==> src/rtl/pb_field_varint_ser_if.sv <==
// Field-in / encoded-bytes-out bundle for pb_field_varint_ser.
// master drives the field; slave (the encoder) returns the encoded results.
interface pb_field_varint_ser_if;
  logic        in_valid;
  logic [63:0] value;
  logic [28:0] field_id;
  logic [4:0]  field_type;
  logic        out_valid;
  logic [79:0] varint_out;
  logic [3:0]  varint_len;
  logic [39:0] header_out;
  logic [2:0]  header_len;
  logic        type_err;

  modport master (
    output in_valid, value, field_id, field_type,
    input  out_valid, varint_out, varint_len, header_out, header_len, type_err
  );

  modport slave (
    input  in_valid, value, field_id, field_type,
    output out_valid, varint_out, varint_len, header_out, header_len, type_err
  );
endinterface

==> src/rtl/pb_field_varint_ser.sv <==
// Registered protobuf encoder: value varint plus field key varint, 1-cycle latency.
// Optional macro PB_ZIGZAG_EN applies zigzag to sint32 (17) / sint64 (18) values.
module pb_field_varint_ser (
  input  logic                 clk,
  input  logic                 rst_n,
  pb_field_varint_ser_if.slave bus
);

  logic [63:0] operand;
  logic [69:0] v_ext;
  logic [79:0] v_bytes;
  logic [3:0]  v_len;
  logic [2:0]  wire_type;
  logic        bad_type;
  logic [34:0] k_ext;
  logic [39:0] k_bytes;
  logic [2:0]  k_len;

  always_comb begin
    operand = bus.value;
`ifdef PB_ZIGZAG_EN
    if (bus.field_type == 5'd18)
      operand = (bus.value << 1) ^ {64{bus.value[63]}};
    else if (bus.field_type == 5'd17)
      operand = {32'b0, (bus.value[31:0] << 1) ^ {32{bus.value[31]}}};
`endif
  end

  always_comb begin
    wire_type = 3'd0;
    bad_type  = 1'b0;
    case (bus.field_type)
      5'd3, 5'd4, 5'd5, 5'd8, 5'd13, 5'd14, 5'd17, 5'd18: wire_type = 3'd0;
      5'd1, 5'd6, 5'd16:                                  wire_type = 3'd1;
      5'd9, 5'd11, 5'd12:                                 wire_type = 3'd2;
      5'd10:                                              wire_type = 3'd3;
      5'd2, 5'd7, 5'd15:                                  wire_type = 3'd5;
      default:                                            bad_type  = 1'b1;
    endcase
  end

  // Zero-padding to whole 7-bit groups lets the top byte (bit 63 only) share the loop.
  always_comb begin
    v_ext   = {6'b0, operand};
    v_len   = 4'd1;
    v_bytes = '0;
    for (int unsigned k = 0; k < 10; k++)
      if (v_ext[7*k +: 7] != '0) v_len = 4'(k + 1);
    for (int unsigned k = 0; k < 10; k++)
      if (k < 32'(v_len))
        v_bytes[8*k +: 8] = {(k + 1 < 32'(v_len)), v_ext[7*k +: 7]};
  end

  always_comb begin
    k_ext   = {3'b0, bus.field_id, wire_type};
    k_len   = 3'd1;
    k_bytes = '0;
    for (int unsigned k = 0; k < 5; k++)
      if (k_ext[7*k +: 7] != '0) k_len = 3'(k + 1);
    for (int unsigned k = 0; k < 5; k++)
      if (k < 32'(k_len))
        k_bytes[8*k +: 8] = {(k + 1 < 32'(k_len)), k_ext[7*k +: 7]};
    if (bad_type) begin
      k_bytes = '0;
      k_len   = '0;
    end
  end

  always_ff @(posedge clk or negedge rst_n) begin
    if (!rst_n) begin
      bus.out_valid  <= 1'b0;
      bus.varint_out <= '0;
      bus.varint_len <= '0;
      bus.header_out <= '0;
      bus.header_len <= '0;
      bus.type_err   <= 1'b0;
    end else begin
      bus.out_valid <= bus.in_valid;
      if (bus.in_valid) begin
        bus.varint_out <= v_bytes;
        bus.varint_len <= v_len;
        bus.header_out <= k_bytes;
        bus.header_len <= k_len;
        bus.type_err   <= bad_type;
      end
    end
  end

endmodule

==> src/flat_wrapper.sv <==
// flat-port wrapper written by rule: the top's interface ports become plain ports
module pb_field_varint_ser_flat 
  (clk, rst_n, bus_in_valid, bus_value, bus_field_id, bus_field_type, bus_out_valid, bus_varint_out, bus_varint_len, bus_header_out, bus_header_len, bus_type_err);
  pb_field_varint_ser_if bus_i ();
  input  logic clk;
  input  logic rst_n;
  input wire logic [$bits(bus_i.in_valid)-1:0] bus_in_valid;
  input wire logic [$bits(bus_i.value)-1:0] bus_value;
  input wire logic [$bits(bus_i.field_id)-1:0] bus_field_id;
  input wire logic [$bits(bus_i.field_type)-1:0] bus_field_type;
  output wire logic [$bits(bus_i.out_valid)-1:0] bus_out_valid;
  output wire logic [$bits(bus_i.varint_out)-1:0] bus_varint_out;
  output wire logic [$bits(bus_i.varint_len)-1:0] bus_varint_len;
  output wire logic [$bits(bus_i.header_out)-1:0] bus_header_out;
  output wire logic [$bits(bus_i.header_len)-1:0] bus_header_len;
  output wire logic [$bits(bus_i.type_err)-1:0] bus_type_err;
  assign bus_i.in_valid = bus_in_valid;
  assign bus_i.value = bus_value;
  assign bus_i.field_id = bus_field_id;
  assign bus_i.field_type = bus_field_type;
  assign bus_out_valid = bus_i.out_valid;
  assign bus_varint_out = bus_i.varint_out;
  assign bus_varint_len = bus_i.varint_len;
  assign bus_header_out = bus_i.header_out;
  assign bus_header_len = bus_i.header_len;
  assign bus_type_err = bus_i.type_err;
  pb_field_varint_ser u_core (.clk(clk), .rst_n(rst_n), .bus(bus_i));
endmodule
==> config.mk <==
export PLATFORM = asap7
export DESIGN_NAME = pb_field_varint_ser_flat
export DESIGN_NICKNAME = d
export VERILOG_FILES = /design/src/rtl/pb_field_varint_ser_if.sv /design/src/rtl/pb_field_varint_ser.sv /design/src/flat_wrapper.sv
export SDC_FILE = /design/constraint.sdc
export NUM_CORES = 1
export LEC_CHECK = 0
export BUFFER_PORTS_ARGS = -buffer_cell BUFx3_ASAP7_75t_R
export CAP_MARGIN = 15
export CORE_ASPECT_RATIO = 1.25
export CORE_MARGIN = 1.2
export CORE_UTILIZATION = 55
export CORNER = TC
export DETAILED_ROUTE_END_ITERATION = 8
export HOLD_SLACK_MARGIN = 15.0
export PLACE_DENSITY_LB_ADDON = 0.12
export SLEW_MARGIN = 20
export SYNTH_ARGS = -nofsm -noshare
export SYNTH_HDL_FRONTEND = slang
export SYNTH_SLANG_ARGS = --single-unit
export TNS_END_PERCENT = 1
==> constraint.sdc <==
# times in ps, capacitances in fF
create_clock -name clk -period 415 [get_ports clk]
set_input_delay 62.25 -clock clk [delete_from_list [all_inputs] [get_ports clk]]
set_output_delay 62.25 -clock clk [all_outputs]
set_load 3 [all_outputs]
==> run summary <==
status = completed
Clock Skews = 0 ps
Worst Path Arrival = 185 ps
share of layout cells above drive strength 1 = 45.2%
fill cell count = 602
sw power = 251 µW
CP Data Required Time = 353 ps
Power Internal = 585 µW
post-detail-place hpwl = 1.43 mm
Peak Freq = 4040 MHz
Mapped Area = 77.3 µm²
DR WL M3 = 1.02 mm
total gr overflow = 0
final hold vios = 0
Post-route DRC = 0
post-route minimum period = 248 ps
Setup-failing EPs final = 0
Die Area = 204 µm²
Die X = 13.0 µm
yosys warns = 1
CTS tree = built
Root Driver = BUFx4
DRT M2 WL = 580 µm
ANT cells = 0
M4 wire length = 261 µm
Worst-Margin Slew = 207 ps
post-synth top area cell = DFFASRHQNx1
Area Overhead vs Synth = 46.7%
ys async rst share = 100%
top cells by area, synth = DFFASRHQNx1, AO21x1, AND2x2
H-tree levels = 4
sequential group share of total power = 35.0%
Top FF cell, synth = DFFASRHQNx1
average cell area after synthesis = 0.144 µm²
Routed Antenna Nets = 0
Yosys top cell area share = 56.4%
Multi-input gate area = 25.3 µm²
Max VDD drop = 4.31 mV
Top Ports = 230
Core Area = 136 µm²
part of the power in combinational logic = 24.5%
TritonCTS Buffers = 17
Worst setup SP type = flip-flop
Fin Setup TNS = 0 ps
Setup Crit Path Kind = reg -> out
worst hold slack = 16.7 ps
Tcrit/Tclk final = 59.6%
crit end category = output port
final WL = 2.01 mm
Worst Path Max Fanout = 3
global-route wire length before repair = 2.97 mm
first drt pass iteration count = 4
die height = 15.7 µm
Sink Count = 115
clk slew on worst S/H paths = 14 ps
GRT Overall Usage = 11.4%
row count = 48
leakage power = 0.0824 µW
post-layout util = 83.1%
clock buffer depth = 2
Syn Inst Count = 538
Slew Viols, Final = 0
RSZ-0062 raised after global routing = false
most frequent cells in the layout = BUFx3, INVx1, DFFASRHQNx1, TIEHIx1, BUFx2
Port Buffer Count = 218
Reg area = 43.6 µm²
Pwr Density = 7370 nW/µm²
post-synth cell types = 27
flops & latches, synth = 115
Final #Nets = 1054
via/cell ratio = 6.19
Initial Util = 56.7%
Sw Ratio = 30.0%
Clock power frac = 40.5%
First DRT Iteration DRCs = 82
Vias = 6559
gp weighted congestion = 0.571
vias in the first global route = 6141
max_slew headroom = 35.4%
largest net degree at the start of global routing = 108
Hold Crit Class = in -> reg
Worst-Skew Late Latency = 82 ps
max_cap viols = 0
sequential fraction of the synthesis area = 56.4%
wire per inst = 1.89 µm
commonest non-fill, non-tap cell in the layout = BUFx3
## final cells by class
class / count / share of cell area (%)
tie: 126 / 4.86
sequential: 115 / 38.4
clock inverter: 8 / 0.566
inverter: 123 / 4.76
multi-input combinational: 257 / 22.3
clock buffer: 22 / 3.52
tap: 96 / 2.47
timing repair buffer: 313 / 23.1
## synth_stat cells (4+ instances only)
cell         number
INVx1           123
DFFASRHQNx1     115
AO21x1           76
AND2x2           64
BUFx2            41
AO22x1           31
OR4x1            18
OA21x2           13
OR3x1            11
NOR2x1            8
OR2x2             6
OA211x2           5
AOI21x1           4
NAND2x1           4
## timing repair
item,in CTS,in global routing
setup buffers,0,0
setup endpoints to repair,0,0
hold endpoints to repair,90,53
gates resized for setup,0,0
hold buffers,43,49
## final timing paths
path	from	endpoint	slack (ps)	cells past startpoint
max in group asynchronous	rst_n	u_core.bus.varint_out[58]	251	4
min in group asynchronous	rst_n	u_core.bus.header_out[19]	25	3
worst min-delay path	bus_value[30]	u_core.bus.varint_out[34]	17	3
worst min register to register	u_core.bus.header_out[0]	u_core.bus.header_out[0]	57	1
worst max-delay path	u_core.bus.varint_out[55]	bus_varint_len[3]	167	2
worst max register to register	u_core.bus.varint_len[1]	u_core.bus.varint_len[1]	289	2
## per-stage QoR
| stage | instance area [µm²] | worst slack, ps | cells | power, µW |
|---|---|---|---|---|
| finish | 113 | 167 | 1060 | 836 |
| floorplan | 82.7 | 141 | 662 | 405 |
| CTS | 110 | 166 | 1011 | 829 |
| global placement | 102 | 116 | 938 | 483 |
| global route | 113 | 160 | 1060 | 858 |
| detailed placement | 102 | 112 | 938 | 485 |
## registers in the layout, indices dropped and copies added (netlist names)
register               flops
u_core.bus.varint_len      3
u_core.bus.out_valid       1
u_core.bus.varint_out     72
u_core.bus.header_len      3
u_core.bus.header_out     35
u_core.bus.type_err        1
## routing by layer
metal,global-route usage [%],share of wire [%]
M2,22.0,29
M3,23.7,51
M4,4.76,13
M5,5.42,7.1
M6,0,0
M7,0,0
## critical path, cell delays in order (launching register included)
cell and delay, ps:
DFFASRHQNx1 55, INVx1 21, BUFx3 26
## power groups by stage
stage	Sequential (µW)	Clock, µW	Combinational, µW
3_5_place_dp	297	0	188
3_3_place_gp	297	0	186
4_1_cts	293	340	196
5_1_grt	294	350	214
6_report	292	338	205
2_1_floorplan	296	0	109
## cell families after synthesis
group,after synthesis,share of synthesized area [%]
DFF,115,56.4
buffers and inverters,164,10.8
other,2,0.113
AOI/OAI and AO/OA,136,18.4
xor gates and xnor gates,1,0.207
and+or+nand+nor,120,14.1
Note: power is estimated with default switching activity, not from simulation.
